`src/rtl/ama_riscv_ctrl_unit.sv`:
```
// ama_riscv_ctrl_unit
// ID-stage control unit: decodes the RV32I base opcodes into registered
// datapath controls and runs the front-end control FSM (start-address hold
// after reset, branch-resolve stall, jump fetch flush, illegal-opcode flag).
// Every output is registered, so the decode of inst_id shows up one cycle later.

module ama_riscv_ctrl_unit #(
    parameter int RST_HOLD       = 2,  // cycles pc_sel=START is held after rst (1..15)
    parameter int BR_RES_LAT     = 1,  // cycles until branch compare is valid (1..7)
    parameter int ILLEGAL_BUBBLE = 1   // illegal opcode also flushes ID
) (
    input  logic        clk,
    input  logic        rst,
    input  logic [31:0] inst_id,
    input  logic        inst_valid,
    input  logic        bc_a_eq_b,
    input  logic        bc_a_lt_b,
    output logic        stall_if,
    output logic        clear_if,
    output logic        clear_id,
    output logic [1:0]  pc_sel,
    output logic        pc_we,
    output logic        imem_en,
    output logic        branch_inst,
    output logic        store_inst,
    output logic [3:0]  alu_op_sel,
    output logic        alu_a_sel,
    output logic        alu_b_sel,
    output logic [2:0]  ig_sel,
    output logic        bc_uns,
    output logic        dmem_en,
    output logic        load_sm_en,
    output logic [1:0]  wb_sel,
    output logic        reg_we,
    output logic        illegal_inst
);

    // opcode[6:2] values of the supported RV32I groups
    localparam logic [4:0] OPC5_R      = 5'b01100;
    localparam logic [4:0] OPC5_I      = 5'b00100;
    localparam logic [4:0] OPC5_LOAD   = 5'b00000;
    localparam logic [4:0] OPC5_STORE  = 5'b01000;
    localparam logic [4:0] OPC5_BRANCH = 5'b11000;
    localparam logic [4:0] OPC5_JALR   = 5'b11001;
    localparam logic [4:0] OPC5_JAL    = 5'b11011;
    localparam logic [4:0] OPC5_LUI    = 5'b01101;
    localparam logic [4:0] OPC5_AUIPC  = 5'b00101;

    // pc_sel encodings
    localparam logic [1:0] PC_INC4  = 2'd0;
    localparam logic [1:0] PC_ALU   = 2'd1;
    localparam logic [1:0] PC_START = 2'd3;

    // immediate generator selections
    localparam logic [2:0] IG_OFF = 3'd0;
    localparam logic [2:0] IG_I   = 3'd1;
    localparam logic [2:0] IG_S   = 3'd2;
    localparam logic [2:0] IG_B   = 3'd3;
    localparam logic [2:0] IG_J   = 3'd4;
    localparam logic [2:0] IG_U   = 3'd5;

    // write-back selections
    localparam logic [1:0] WB_DMEM = 2'd0;
    localparam logic [1:0] WB_ALU  = 2'd1;
    localparam logic [1:0] WB_INC4 = 2'd2;

    localparam logic [3:0] ALU_ADD   = 4'b0000;
    localparam logic [3:0] ALU_PASSB = 4'b1111;

    localparam logic [3:0] RST_CNT = 4'(RST_HOLD - 1);
    localparam logic [3:0] BR_CNT  = 4'(BR_RES_LAT - 1);
    localparam logic       ILL_CLR = (ILLEGAL_BUBBLE != 0);

    typedef enum logic [1:0] {
        S_RST = 2'd0,
        S_RUN = 2'd1,
        S_BR  = 2'd2,
        S_JMP = 2'd3
    } state_t;

    // all registered controls, in output-port order
    typedef struct packed {
        logic       stall_if;
        logic       clear_if;
        logic       clear_id;
        logic [1:0] pc_sel;
        logic       pc_we;
        logic       imem_en;
        logic       branch_inst;
        logic       store_inst;
        logic [3:0] alu_op_sel;
        logic       alu_a_sel;
        logic       alu_b_sel;
        logic [2:0] ig_sel;
        logic       bc_uns;
        logic       dmem_en;
        logic       load_sm_en;
        logic [1:0] wb_sel;
        logic       reg_we;
        logic       illegal_inst;
    } ctrl_t;

    // values driven while reset or the start-address hold is active
    localparam ctrl_t CTRL_RST = '{
        stall_if: 1'b1, clear_if: 1'b1, clear_id: 1'b1, pc_sel: PC_START,
        pc_we: 1'b1, imem_en: 1'b1, branch_inst: 1'b0, store_inst: 1'b0,
        alu_op_sel: ALU_ADD, alu_a_sel: 1'b0, alu_b_sel: 1'b0, ig_sel: IG_OFF,
        bc_uns: 1'b0, dmem_en: 1'b0, load_sm_en: 1'b0, wb_sel: WB_DMEM,
        reg_we: 1'b0, illegal_inst: 1'b0
    };

    // bubble: fetch keeps advancing by 4, nothing architectural is written
    localparam ctrl_t CTRL_NOP = '{
        stall_if: 1'b0, clear_if: 1'b0, clear_id: 1'b0, pc_sel: PC_INC4,
        pc_we: 1'b1, imem_en: 1'b1, branch_inst: 1'b0, store_inst: 1'b0,
        alu_op_sel: ALU_ADD, alu_a_sel: 1'b0, alu_b_sel: 1'b0, ig_sel: IG_OFF,
        bc_uns: 1'b0, dmem_en: 1'b0, load_sm_en: 1'b0, wb_sel: WB_DMEM,
        reg_we: 1'b0, illegal_inst: 1'b0
    };

    state_t     state_reg, state_next;
    logic [3:0] cnt_reg, cnt_next;
    logic [2:0] br_f3_reg, br_f3_next;
    ctrl_t      ctrl_reg, ctrl_next;

    // instruction fields
    logic [4:0] opc5;
    logic [2:0] funct3;
    logic       funct7_5;
    logic       unused_inst;

    assign opc5        = inst_id[6:2];
    assign funct3      = inst_id[14:12];
    assign funct7_5    = inst_id[30];
    assign unused_inst = ^{inst_id[31], inst_id[29:15], inst_id[11:7]};

    // combinational decode of the instruction currently in ID
    ctrl_t dec_ctrl;
    logic  dec_branch;
    logic  dec_jump;
    logic  br_taken;

    // opcode decode; anything unrecognised becomes an illegal-instruction bubble
    always_comb begin
        dec_ctrl   = CTRL_NOP;
        dec_branch = 1'b0;
        dec_jump   = 1'b0;
        if (inst_id[1:0] != 2'b11) begin
            dec_ctrl.illegal_inst = 1'b1;
            dec_ctrl.clear_id     = ILL_CLR;
        end else begin
            case (opc5)
                OPC5_R: begin
                    dec_ctrl.alu_op_sel = {funct7_5, funct3};
                    dec_ctrl.wb_sel     = WB_ALU;
                    dec_ctrl.reg_we     = 1'b1;
                end
                OPC5_I: begin
                    // funct7[5] only selects SRAI vs SRLI; elsewhere it is immediate data
                    dec_ctrl.alu_op_sel = {(funct3 == 3'b101) ? funct7_5 : 1'b0, funct3};
                    dec_ctrl.alu_b_sel  = 1'b1;
                    dec_ctrl.ig_sel     = IG_I;
                    dec_ctrl.wb_sel     = WB_ALU;
                    dec_ctrl.reg_we     = 1'b1;
                end
                OPC5_LOAD: begin
                    dec_ctrl.alu_b_sel  = 1'b1;
                    dec_ctrl.ig_sel     = IG_I;
                    dec_ctrl.dmem_en    = 1'b1;
                    dec_ctrl.load_sm_en = 1'b1;
                    dec_ctrl.wb_sel     = WB_DMEM;
                    dec_ctrl.reg_we     = 1'b1;
                end
                OPC5_STORE: begin
                    dec_ctrl.alu_b_sel  = 1'b1;
                    dec_ctrl.ig_sel     = IG_S;
                    dec_ctrl.dmem_en    = 1'b1;
                    dec_ctrl.store_inst = 1'b1;
                end
                OPC5_BRANCH: begin
                    dec_ctrl.alu_a_sel   = 1'b1;
                    dec_ctrl.alu_b_sel   = 1'b1;
                    dec_ctrl.ig_sel      = IG_B;
                    dec_ctrl.branch_inst = 1'b1;
                    dec_ctrl.bc_uns      = funct3[1];
                    dec_branch           = 1'b1;
                end
                OPC5_JAL: begin
                    dec_ctrl.alu_a_sel = 1'b1;
                    dec_ctrl.alu_b_sel = 1'b1;
                    dec_ctrl.ig_sel    = IG_J;
                    dec_ctrl.pc_sel    = PC_ALU;
                    dec_ctrl.wb_sel    = WB_INC4;
                    dec_ctrl.reg_we    = 1'b1;
                    dec_jump           = 1'b1;
                end
                OPC5_JALR: begin
                    dec_ctrl.alu_b_sel = 1'b1;
                    dec_ctrl.ig_sel    = IG_I;
                    dec_ctrl.pc_sel    = PC_ALU;
                    dec_ctrl.wb_sel    = WB_INC4;
                    dec_ctrl.reg_we    = 1'b1;
                    dec_jump           = 1'b1;
                end
                OPC5_LUI: begin
                    dec_ctrl.alu_op_sel = ALU_PASSB;
                    dec_ctrl.alu_b_sel  = 1'b1;
                    dec_ctrl.ig_sel     = IG_U;
                    dec_ctrl.wb_sel     = WB_ALU;
                    dec_ctrl.reg_we     = 1'b1;
                end
                OPC5_AUIPC: begin
                    dec_ctrl.alu_a_sel = 1'b1;
                    dec_ctrl.alu_b_sel = 1'b1;
                    dec_ctrl.ig_sel    = IG_U;
                    dec_ctrl.wb_sel    = WB_ALU;
                    dec_ctrl.reg_we    = 1'b1;
                end
                default: begin
                    dec_ctrl.illegal_inst = 1'b1;
                    dec_ctrl.clear_id     = ILL_CLR;
                end
            endcase
        end
    end

    // branch outcome from the stored funct3 and the comparator flags
    always_comb begin
        case (br_f3_reg)
            3'b000:          br_taken = bc_a_eq_b;
            3'b001:          br_taken = !bc_a_eq_b;
            3'b100, 3'b110:  br_taken = bc_a_lt_b;
            3'b101, 3'b111:  br_taken = !bc_a_lt_b;
            default:         br_taken = 1'b0;
        endcase
    end

    // next-state and next-control selection for the front-end FSM
    always_comb begin
        state_next = state_reg;
        cnt_next   = cnt_reg;
        br_f3_next = br_f3_reg;
        ctrl_next  = CTRL_RST;
        case (state_reg)
            S_RST: begin
                ctrl_next = CTRL_RST;
                if (cnt_reg == 4'd0) begin
                    state_next = S_RUN;
                end else begin
                    cnt_next = cnt_reg - 4'd1;
                end
            end
            S_RUN: begin
                ctrl_next = CTRL_NOP;
                if (inst_valid) begin
                    ctrl_next = dec_ctrl;
                    if (dec_branch) begin
                        state_next = S_BR;
                        cnt_next   = BR_CNT;
                        br_f3_next = funct3;
                    end else if (dec_jump) begin
                        state_next = S_JMP;
                    end
                end
            end
            S_BR: begin
                // hold fetch and squash ID until the comparator result is valid
                ctrl_next          = CTRL_NOP;
                ctrl_next.stall_if = 1'b1;
                ctrl_next.clear_id = 1'b1;
                ctrl_next.pc_we    = 1'b0;
                ctrl_next.bc_uns   = br_f3_reg[1];
                if (cnt_reg == 4'd0) begin
                    ctrl_next.pc_we    = 1'b1;
                    ctrl_next.pc_sel   = br_taken ? PC_ALU : PC_INC4;
                    ctrl_next.clear_if = br_taken;
                    state_next         = S_RUN;
                end else begin
                    cnt_next = cnt_reg - 4'd1;
                end
            end
            S_JMP: begin
                // drop the wrong-path instructions fetched behind the jump
                ctrl_next          = CTRL_NOP;
                ctrl_next.clear_if = 1'b1;
                ctrl_next.clear_id = 1'b1;
                state_next         = S_RUN;
            end
            default: begin
                state_next = S_RST;
                cnt_next   = RST_CNT;
            end
        endcase
    end

    // state, counter and registered controls; rst overrides everything
    always_ff @(posedge clk) begin
        if (rst) begin
            state_reg <= S_RST;
            cnt_reg   <= RST_CNT;
            br_f3_reg <= 3'b000;
            ctrl_reg  <= CTRL_RST;
        end else begin
            state_reg <= state_next;
            cnt_reg   <= cnt_next;
            br_f3_reg <= br_f3_next;
            ctrl_reg  <= ctrl_next;
        end
    end

    assign stall_if     = ctrl_reg.stall_if;
    assign clear_if     = ctrl_reg.clear_if;
    assign clear_id     = ctrl_reg.clear_id;
    assign pc_sel       = ctrl_reg.pc_sel;
    assign pc_we        = ctrl_reg.pc_we;
    assign imem_en      = ctrl_reg.imem_en;
    assign branch_inst  = ctrl_reg.branch_inst;
    assign store_inst   = ctrl_reg.store_inst;
    assign alu_op_sel   = ctrl_reg.alu_op_sel;
    assign alu_a_sel    = ctrl_reg.alu_a_sel;
    assign alu_b_sel    = ctrl_reg.alu_b_sel;
    assign ig_sel       = ctrl_reg.ig_sel;
    assign bc_uns       = ctrl_reg.bc_uns;
    assign dmem_en      = ctrl_reg.dmem_en;
    assign load_sm_en   = ctrl_reg.load_sm_en;
    assign wb_sel       = ctrl_reg.wb_sel;
    assign reg_we       = ctrl_reg.reg_we;
    assign illegal_inst = ctrl_reg.illegal_inst;

endmodule

```
`config.mk`:
```
export PLATFORM = asap7
export DESIGN_NAME = ama_riscv_ctrl_unit
export DESIGN_NICKNAME = d
export VERILOG_FILES = /design/src/rtl/ama_riscv_ctrl_unit.sv
export SDC_FILE = /design/constraint.sdc
export NUM_CORES = 1
export LEC_CHECK = 0
export BUFFER_PORTS_ARGS = -buffer_cell BUFx2_ASAP7_75t_R
export CORE_MARGIN = 0.75
export CORE_UTILIZATION = 52
export CORNER = BC
export CTS_BUF_LIST = BUFx4_ASAP7_75t_R
export DETAILED_ROUTE_END_ITERATION = 8
export PLACE_DENSITY = 0.83
export SETUP_SLACK_MARGIN = 30.0
export SYNTH_ARGS = -nofsm -noshare
export SYNTH_HDL_FRONTEND = slang
export SYNTH_SLANG_ARGS = --single-unit
```
`constraint.sdc`:
```
# times in ps, capacitances in fF
create_clock -name clk -period 170 [get_ports clk]
set_input_delay 25.5 -clock clk [delete_from_list [all_inputs] [get_ports clk]]
set_output_delay 25.5 -clock clk [all_outputs]
set_load 0.5 [all_outputs]
```
==> results of run 1 <==
## metal layers
layer	wire [um]	GRT usage, %	vias up
M7	0	0	-
M6	0	0	0
M5	15	3.01	0
M4	36	3.49	22
M3	163	13.6	97
M2	138	15.0	807
M1	-	-	682
## layout by cell type, fill, tap and decap left out, drive strengths merged
master / synthesis / layout
DFFHQN: 33 / 33
AND4: 6 / 6
AND3: 12 / 12
NOR2: 6 / 6
AOI211: 1 / 1
AO21: 11 / 11
OR3: 5 / 5
INV: 40 / 41
AOI21: 1 / 1
BUF: 7 / 62
AOI221: 2 / 2
OAI21: 1 / 1
AO32: 2 / 2
TIEHI: 1 / 1
OR2: 5 / 5
AO33: 1 / 1
OA21: 7 / 7
OA211: 7 / 7
NAND2: 7 / 7
AOI22: 1 / 1
OA22: 1 / 1
OR5: 1 / 1
AND2: 12 / 12
AND5: 3 / 3
XNOR2: 2 / 2
## worst max-delay path, stage by stage (launching register included)
cell      delay [ps]
DFFHQNx1          46
AND4x1            30
OR2x6             19
BUFx3             13
AND3x1            20
AOI21x1            7
## how the worst max path moves through the flow
stage                      start             to  cells past startpoint
CTS                 state_reg[0]     load_sm_en                      4
finish                cnt_reg[2]     cnt_reg[0]                      5
global route          cnt_reg[2]     cnt_reg[1]                      4
global placement      inst_id[1]  alu_op_sel[3]                      5
detailed placement    inst_id[1]     load_sm_en                      5
floorplan           state_reg[0]  alu_op_sel[3]                      5
## stage by stage
step                hold WS [ps]  utilization [%]  worst slack, ps  power (W)
global placement            37.2             65.3             15.3   0.000581
global route                1.78             70.7             28.0   0.000836
detailed placement          37.1             65.3             14.7   0.000583
CTS                         3.37             68.4             27.0   0.000793
floorplan                   34.5                -             11.3   0.000536
finish                      3.65             70.7             31.1   0.000813
## logic make-up (layout without fill, tap and decap cells)
| kind of cell | Yosys count | count (layout) | share of synthesized area [%] |
|---|---|---|---|
| flip-flops | 33 | 33 | 44.0 |
| buffers and inverters | 47 | 103 | 11.4 |
| AO/OA/AOI/OAI | 35 | 35 | 18.2 |
| XOR/XNOR | 2 | 2 | 1.47 |
| other | 1 | 1 | 0.200 |
| AND/OR/NAND/NOR | 57 | 57 | 24.7 |
## timing repair
action / 4_1_cts / 5_1_grt
setup endpoints to repair: 13 / 8
cloned: 0 / 0
pin swaps: 2 / 6
setup buffers: 4 / 5
resized for setup: 4 / 4
## power by group through the flow
stage | combinational, W | sequential [W] | clock [W]
finish | 0.000267 | 0.000353 | 0.000194
CTS | 0.000243 | 0.000353 | 0.000196
floorplan | 0.000163 | 0.000372 | 0
detailed placement | 0.000217 | 0.000366 | 0
global placement | 0.000215 | 0.000366 | 0
global route | 0.000277 | 0.000353 | 0.000205
## cells in the mapped netlist, drive strengths merged
| cell type | instances | area, um^2 |
|---|---|---|
| OA211 | 7 | 0.816 |
| OR5 | 1 | 0.117 |
| TIEHI | 1 | 0.0437 |
| AO33 | 1 | 0.146 |
| AND2 | 12 | 1.05 |
| AOI221 | 2 | 0.408 |
| AND4 | 6 | 0.612 |
| DFFHQN | 33 | 9.62 |
| OA22 | 1 | 0.146 |
| AND3 | 12 | 1.05 |
| AND5 | 3 | 0.525 |
| AOI211 | 1 | 0.175 |
| OR2 | 5 | 0.467 |
| AO21 | 11 | 0.962 |
| OR3 | 5 | 0.437 |
| INV | 40 | 1.81 |
| AOI21 | 1 | 0.117 |
| NOR2 | 6 | 0.525 |
| AOI22 | 1 | 0.146 |
| XNOR2 | 2 | 0.321 |
| NAND2 | 7 | 0.612 |
| OA21 | 7 | 0.714 |
| BUF | 7 | 0.685 |
| OAI21 | 1 | 0.117 |
| AO32 | 2 | 0.233 |
## layout make-up
class | instances | share of cell area, %
clock inverters | 1 | 0.207
clock buffers | 7 | 2.53
tie cells | 1 | 0.155
repair buffers | 55 | 15.3
multi-input cells | 94 | 36.3
flip-flops and latches | 33 | 34.3
inverters | 40 | 6.51
well taps | 46 | 4.76
==> metrics.cfg, run 1 <==
[route]
drt-initial-drc-count=31
wl_per_cell_um=1.28
routed_via_density=5.81
first_pass_iters=3
drcViolationCount=0
drt.antenna.violating_nets=0
postRouteWirelength_um=354
vias=1608

[placed_design]
gp_congestion=0.491
numPortBuffers=39
dp_cells=260
place_area_um2=26.0
dp_hpwl_um=275

[clock_network]
clock-root-buffer=BUFx4
clk_pin_slew_worst_paths_ps=15
clk_path_buf_depth=2
cts_tree=built
h-tree-depth=2
numCtsBuffers=5
cts_hold_buf=0
clock_sinks=33
clock_latency_ps=40

[logic_synthesis]
syn_avg_cell_area_um2=0.125
seq_area_frac_synth_pct=44.0
synth_area_um2=21.9
synth_cells=175
synth.distinct_cells=31
yosysWarnings=1
synth_nets=212
synth_seq_cells=33

[power_and_ir_drop]
power_frac_clock_pct=23.8
power_density_mw_per_mm2=28800
internal-power_w=0.000573
comb_power_share_pct=32.8
pwr-share-seq_pct=43.4
ir_drop_v=0.00777
swShare_pct=29.5
p_leak_nw=18.3
p_sw_w=0.000240

[layout]
instances_no_fill=277
drive_above_1_share_pct=47.2
multiInputGateArea_um2=10.2
seq_area_um2=9.67
diodes=0
areaGrowthSynthToFinish_pct=29.0
n_fill_cell=228
fin_nets=267
design_area_um2=28.2

[worst_setup_path]
crit_arrival_ps=175
cp-start-kind=flip-flop
rrSetupSlack_ps=31
cp-end-kind=flip-flop
worstSetupPathType=flip-flop to flip-flop
reg2reg_from=cnt_reg[2]
r2r_cells=5
r2r_end=cnt_reg[0]
cp_max_fo=4
required_ps=207

[global_route]
first_global_vias=1513
grt_max_degree=11
grt_pass1_wl_um=601
grt_overflow_total=0
grt_usage_pct=7.15

[sta]
setup_tns_ps=0
fin_skew_ps=2.14
worst_pin_slew_ps=39.4
fmax_mhz=7200
min_period_over_period_pct=81.7
finalMaxSlewViolations=0
rsz0062_at_grt=true
period_minus_slack_ps=139
setup_viol=0
relSlewSlack_pct=87.7
finalHoldViolCount=0

[floorplan]
rows=23
die_w_um=7.98
die_h_um=7.98
die-area_um2=63.7
start_util_pct=54.8
ioPinCount=62
core_area_um2=39.9

[status]
outcome=complete, no violations

[worst_hold_path]
hp-class=primary input to flip-flop
holdPathEnd=alu_op_sel[3]
min-delay-start=inst_id[30]
whs_path_depth=2

[run]
drv_cap=0

No activity file was read; power rests on OpenSTA's default activity.
==> run 2, diff against run 1 <==
--- a/config.mk
+++ b/config.mk
@@ -7,11 +7,11 @@
 export LEC_CHECK = 0
 export BUFFER_PORTS_ARGS = -buffer_cell BUFx2_ASAP7_75t_R
 export CORE_MARGIN = 0.75
-export CORE_UTILIZATION = 52
+export CORE_UTILIZATION = 47
 export CORNER = BC
 export CTS_BUF_LIST = BUFx4_ASAP7_75t_R
 export DETAILED_ROUTE_END_ITERATION = 8
-export PLACE_DENSITY = 0.83
+export PLACE_DENSITY = 0.79
 export SETUP_SLACK_MARGIN = 30.0
 export SYNTH_ARGS = -nofsm -noshare
 export SYNTH_HDL_FRONTEND = slang
==> constraint.sdc (replaced) <==
# times in ps, capacitances in fF
create_clock -name clk -period 127 [get_ports clk]
set_input_delay 19.05 -clock clk [delete_from_list [all_inputs] [get_ports clk]]
set_output_delay 19.05 -clock clk [all_outputs]
set_load 0.5 [all_outputs]
==> run 2 against run 1 <==
The flow now finishes with violations (setup timing). Register-to-register slack got worse by 42 ps. Utilization decreased by 4.2 points. Global-route usage up 0.22 points. Clock skew grew 0.28 ps. Power grew 37%. First-iteration DRC count is 90% higher. Hold slack got worse by 2.0 ps. Critical path depth fell by 1. Critical path type unchanged.
==> metrics.cfg, run 2 (synthesis gave the netlist of run 1 again) <==
[worst_setup_path]
crit_arrival_ps=170
rrSetupSlack_ps=-11
reg2reg_from=state_reg[0]
cp_slowest_cell=DFFHQNx2
cp-end-kind=flip-flop
r2r_end=bc_uns
r2r_cells=4
worstSetupPathType=flip-flop to flip-flop
cp_num_buf_inv=1
required_ps=159
critPathMaxStageDelay_ps=46
cp_max_fo=7
worstPathCellList=INVx3 -> AND4x2 -> AO33x2 -> AND2x2
cp-start-kind=flip-flop
cp_top_family=simple AND/OR/NAND/NOR gates

[route]
vias=1653
wl_per_cell_um=1.30
drt-initial-drc-count=59
drcViolationCount=0
first_pass_iters=2
postRouteWirelength_um=392
routed_via_density=5.49
drt.antenna.violating_nets=0

[sta]
fmax_mhz=7260
fin_skew_ps=2.42
period_minus_slack_ps=138
fin_ws_ps=-10.8
worst_pin_slew_ps=46.9
min_period_over_period_pct=108
finalHoldViolCount=0
finalMaxSlewViolations=0
setup_viol=20
rsz0062_at_grt=true
relSlewSlack_pct=85.3
hold-worst-slack_ps=1.61

[floorplan]
rows=25
die_h_um=8.32
die-area_um2=69.2
start_util_pct=47.6
core_area_um2=45.9
ioPinCount=62
die_w_um=8.32

[global_route]
first_global_vias=1584
grt_pass1_wl_um=640
grt_usage_pct=7.37
grt_max_degree=11
grt_overflow_total=0

[placed_design]
numPortBuffers=39
gp_congestion=0.484
dp_hpwl_um=295

[power_and_ir_drop]
power_frac_clock_pct=24.6
swShare_pct=28.5
internal-power_w=0.000796
pwr-share-seq_pct=42.1
p_total_w=0.00111
comb_power_share_pct=33.3
p_leak_nw=21.1
p_sw_w=0.000317
power_density_mw_per_mm2=36400
ir_drop_v=0.00752

[worst_hold_path]
whs_path_depth=2
min-delay-start=inst_id[13]
holdPathEnd=br_f3_reg[1]
hp-class=primary input to flip-flop

[layout]
drive_above_1_share_pct=51.8
final_cell_mix=BUFx3, INVx1, DFFHQNx1
final_common_cell=BUFx3
areaGrowthSynthToFinish_pct=39.8
final_util_pct=66.5
n_fill_cell=246
fin_nets=287
diodes=0

[clock_network]
clock_sinks=33
clk_path_buf_depth=2
clock_latency_ps=40
h-tree-depth=2
cts_tree=built
clk_pin_slew_worst_paths_ps=15
numCtsBuffers=5
clock-root-buffer=BUFx4

[status]
outcome=finished, violations left
violations=setup timing

[run]
drv_cap=0

[run 2: cell count changes in the layout (fill, tap and decap cells not counted), sizes merged]
cell | before | now
INV | 41 | 40
BUF | 62 | 83
[run 2: metrics by stage]
stage / instance area (um^2) / setup WS [ps] / instances / TNS [ps]
6_report: 30.5 / -10.8 / 301 / -97.2
3_5_place_dp: 28.3 / -18.3 / 286 / -286
3_3_place_gp: 28.3 / -17.9 / 286 / -281
2_1_floorplan: 22.0 / -31.7 / 175 / -490
5_1_grt: 30.5 / -13.9 / 301 / -169
4_1_cts: 30.3 / -10.7 / 298 / -93.6
[run 2: cell type report]
type | instances | area (um^2) | area share, %
clock buffers | 8 | 0.816 | 2.67
inverters | 40 | 1.88 | 6.16
multi-input cells | 94 | 10.2 | 33.5
flip-flops and latches | 33 | 9.67 | 31.6
well taps | 50 | 1.46 | 4.77
tie cells | 1 | 0.0437 | 0.143
repair buffers | 75 | 6.44 | 21.1
[run 2: power groups by stage]
stage               Clock, W  Combinational, W  Sequential [W]
floorplan                  0          0.000220        0.000498
global placement           0          0.000356        0.000483
detailed placement         0          0.000358        0.000483
CTS                 0.000276          0.000368        0.000469
global route        0.000288          0.000386        0.000471
finish              0.000274          0.000370        0.000469
[run 2: repair_timing]
item,in CTS,in global routing
cloned,1,0
pin swaps,14,6
hold buffers,2,3
setup endpoints to repair,56,56
resized for setup,35,0
hold endpoints to repair,2,3
setup buffers,1,0
[run 2: worst max-delay path by stage]
stage	start	end	cells past startpoint
after global routing	state_reg[0]	bc_uns	4
after CTS	state_reg[0]	bc_uns	4
after global placement	inst_id[1]	alu_op_sel[3]	5
final	state_reg[0]	bc_uns	4
after floorplan	state_reg[0]	alu_op_sel[3]	5
after detailed placement	inst_id[1]	alu_op_sel[3]	5
[run 2: routing by layer]
layer / up-vias / global-route usage (%) / wire, um
M1: 722 / - / -
M2: 828 / 14.2 / 141
M3: 78 / 15.7 / 196
M4: 25 / 2.26 / 29
M5: 0 / 3.47 / 25
M6: 0 / 0 / 0
M7: - / 0 / 0
[run 2: worst register-to-register path, stage by stage, from the launching register on]
cell and delay, ps:
DFFHQNx2 46, INVx3 9, AND4x2 36, AO33x2 24
AND2x2 15
==> run 3, diff against run 2 <==
--- a/config.mk
+++ b/config.mk
@@ -5,13 +5,14 @@
 export SDC_FILE = /design/constraint.sdc
 export NUM_CORES = 1
 export LEC_CHECK = 0
+export ABC_AREA = 1
 export BUFFER_PORTS_ARGS = -buffer_cell BUFx2_ASAP7_75t_R
 export CORE_MARGIN = 0.75
-export CORE_UTILIZATION = 47
+export CORE_UTILIZATION = 48
 export CORNER = BC
 export CTS_BUF_LIST = BUFx4_ASAP7_75t_R
 export DETAILED_ROUTE_END_ITERATION = 8
-export PLACE_DENSITY = 0.79
+export PLACE_DENSITY = 0.8
 export SETUP_SLACK_MARGIN = 30.0
 export SYNTH_ARGS = -nofsm -noshare
 export SYNTH_HDL_FRONTEND = slang
==> run 3 against run 2 <==
The flow still finishes with violations (setup timing). Utilization increased by 5.9 points. Global-route usage rose by 0.26 points. Maximum frequency is 14% lower. Largest power group is now combinational logic. Combinational power increased by 100%. Non-clock buffer count up 17. Clock power is 13% lower. Via count rose by 11%. Wire length is 7.7% higher. Critical path type unchanged. Final cell count rose by 15%. Register-to-register slack got worse by 22 ps. Highest routed layer unchanged. Sequential cell count stayed put.
==> metrics.cfg, run 3 <==
[worst_setup_path]
rrSetupSlack_ps=-33
reg2reg_from=state_reg[0]
crit_arrival_ps=198
r2r_cells=8
r2r_end=dmem_en
cp-end-kind=flip-flop
worstPathCellList=INVx5 -> NAND2x2 -> NOR2x2 -> NAND2x2 -> NOR2x2 -> NAND2x1 -> INVx1 -> AO21x2
cp_max_fo=5
required_ps=165
cp-start-kind=flip-flop
worstSetupPathType=flip-flop to flip-flop
cp_slowest_cell=DFFHQNx2
critPathMaxStageDelay_ps=49

[layout]
drive_above_1_share_pct=50.8
areaGrowthSynthToFinish_pct=43.2
final_cell_mix=BUFx3, INVx1, DFFHQNx1
final_common_cell=BUFx3
fin_nets=333
diodes=0

[logic_synthesis]
yosysWarnings=1
synth_cells=202
synth_top_area_cell=DFFHQNx1
synth_top_cell_area_share_pct=40.2
synthTopCellsByArea=DFFHQNx1, INVx1, NOR2x1
synth-compound-area-share_pct=20.2
ys.flop_type=DFFHQNx1
synth_seq_cells=33
yosysMostFrequentCell=INVx1
seq_area_frac_synth_pct=40.2
yosys.area_share.simple_pct=26.2
synthTopCellsByCount=INVx1, DFFHQNx1, NOR2x1, NAND2x1
synth_nets=239
async_flop_share_pct=0
syn_avg_cell_area_um2=0.119
synth_comb_area_leader=simple AND/OR/NAND/NOR gates
synthAdderAreaFrac_pct=0
synth_xor_area_share_pct=0.670
synth.distinct_cells=28
synth_area_um2=23.9

[route]
wl_m4_um=38
dr_wl_m3_um=210
postRouteWirelength_um=422
vias=1827
wl_per_cell_um=1.22
m2_length_um=154
drt-initial-drc-count=13
first_pass_iters=2
routed_via_density=5.27
drcViolationCount=0
drt.antenna.violating_nets=0

[floorplan]
die_h_um=8.56
rows=25
start_util_pct=50.5
die-area_um2=73.3
ioPinCount=62
die_w_um=8.56
core_area_um2=47.4

[placed_design]
pre_cts_ws_ps=-39.3
dp_hpwl_um=341
numPortBuffers=39
gp_congestion=0.493

[clock_network]
h-tree-depth=2
clock_sinks=33
clock-root-buffer=BUFx4
clock_latency_ps=41
numCtsBuffers=5
cts_tree=built
clk_path_buf_depth=2
clk_pin_slew_worst_paths_ps=16

[worst_hold_path]
min-delay-start=inst_id[5]
whs_path_depth=3
holdPathEnd=alu_a_sel
hp-class=primary input to flip-flop

[sta]
rsz0062_at_grt=true
relSlewSlack_pct=88.9
period_minus_slack_ps=160
finalMaxSlewViolations=0
fin_ws_ps=-32.8
worst_pin_slew_ps=35.6
fin_skew_ps=1.95
finalHoldViolCount=0
hold-worst-slack_ps=3.23
fmax_mhz=6260
setup_viol=32
min_period_over_period_pct=126

[global_route]
first_global_vias=1799
grt_max_degree=11
grt_overflow_total=0
grt_pass1_wl_um=733
grt_usage_pct=7.63

[power_and_ir_drop]
p_total_w=0.00149
ir_drop_v=0.0113
power_density_mw_per_mm2=43600
p_leak_nw=24.2

[run]
drv_cap=0

[status]
outcome=finished, violations left
violations=setup timing

-- run 3: cell families (layout without fill, tap and decap cells) --
| kind of cell | count (synthesis) | after routing |
|---|---|---|
| compound gates | 45 | 45 |
| xor+xnor | 1 | 1 |
| buf+inv | 57 | 152 |
| flops | 33 | 33 |
| other cells | 1 | 1 |
| simple gates | 65 | 65 |
-- run 3: layout make-up --
cell class	instances	area [um^2]
Fill cell	226	13.1
Clock inverter	3	0.175
Inverter	52	2.54
Clock buffer	5	0.510
Sequential cell	33	9.65
Tap cell	50	1.46
Tie cell	1	0.0437
Timing Repair Buffer	92	8.18
Multi-Input combinational cell	111	11.7
-- run 3: how the worst max path moves through the flow --
stage / start / endpoint / slack [ps]
finish: state_reg[0] / dmem_en / -33
global route: state_reg[0] / dmem_en / -40
CTS: state_reg[0] / dmem_en / -33
detailed placement: state_reg[1] / br_f3_reg[0] / -39
global placement: state_reg[1] / br_f3_reg[0] / -35
floorplan: state_reg[0] / ig_sel[0] / -50
-- run 3: routing by layer --
layer / track usage [%] / share of wire (%) / vias up
M1: - / - / 797
M2: 15.0 / 36 / 921
M3: 15.8 / 50 / 81
M4: 3.29 / 9.0 / 28
M5: 2.88 / 4.0 / 0
M6: 0 / 0 / 0
M7: 0 / 0 / -
-- run 3: power breakdown --
group          internal (W)  switching [W]  total, W
logic              0.000380       0.000367  0.000747
clock network      0.000102       0.000136  0.000238
registers          0.000480      0.0000294  0.000510
-- run 3: worst max-delay path: cells and delay by family, from the launching register on --
kind            cells  cell delay (ps)
compound gates      1               18
buf+inv             2               16
simple gates        5               72
flops               1               49
-- run 3: through the flow --
stage               setup TNS [ps]  utilization [%]  cell area, um^2  instances
floorplan                     -924                -             24.0        202
global placement              -747             65.6             31.1        324
detailed placement            -836             65.6             31.1        324
CTS                           -695             71.4             33.9        344
global route                  -929             72.4             34.3        347
finish                        -775             72.4             34.3        347
-- run 3: repair_timing --
item,in CTS,in global routing
setup buffers,8,3
setup endpoints to repair,57,57
pin swaps,15,10
hold endpoints to repair,5,0
hold buffers,4,0
resized for setup,44,2
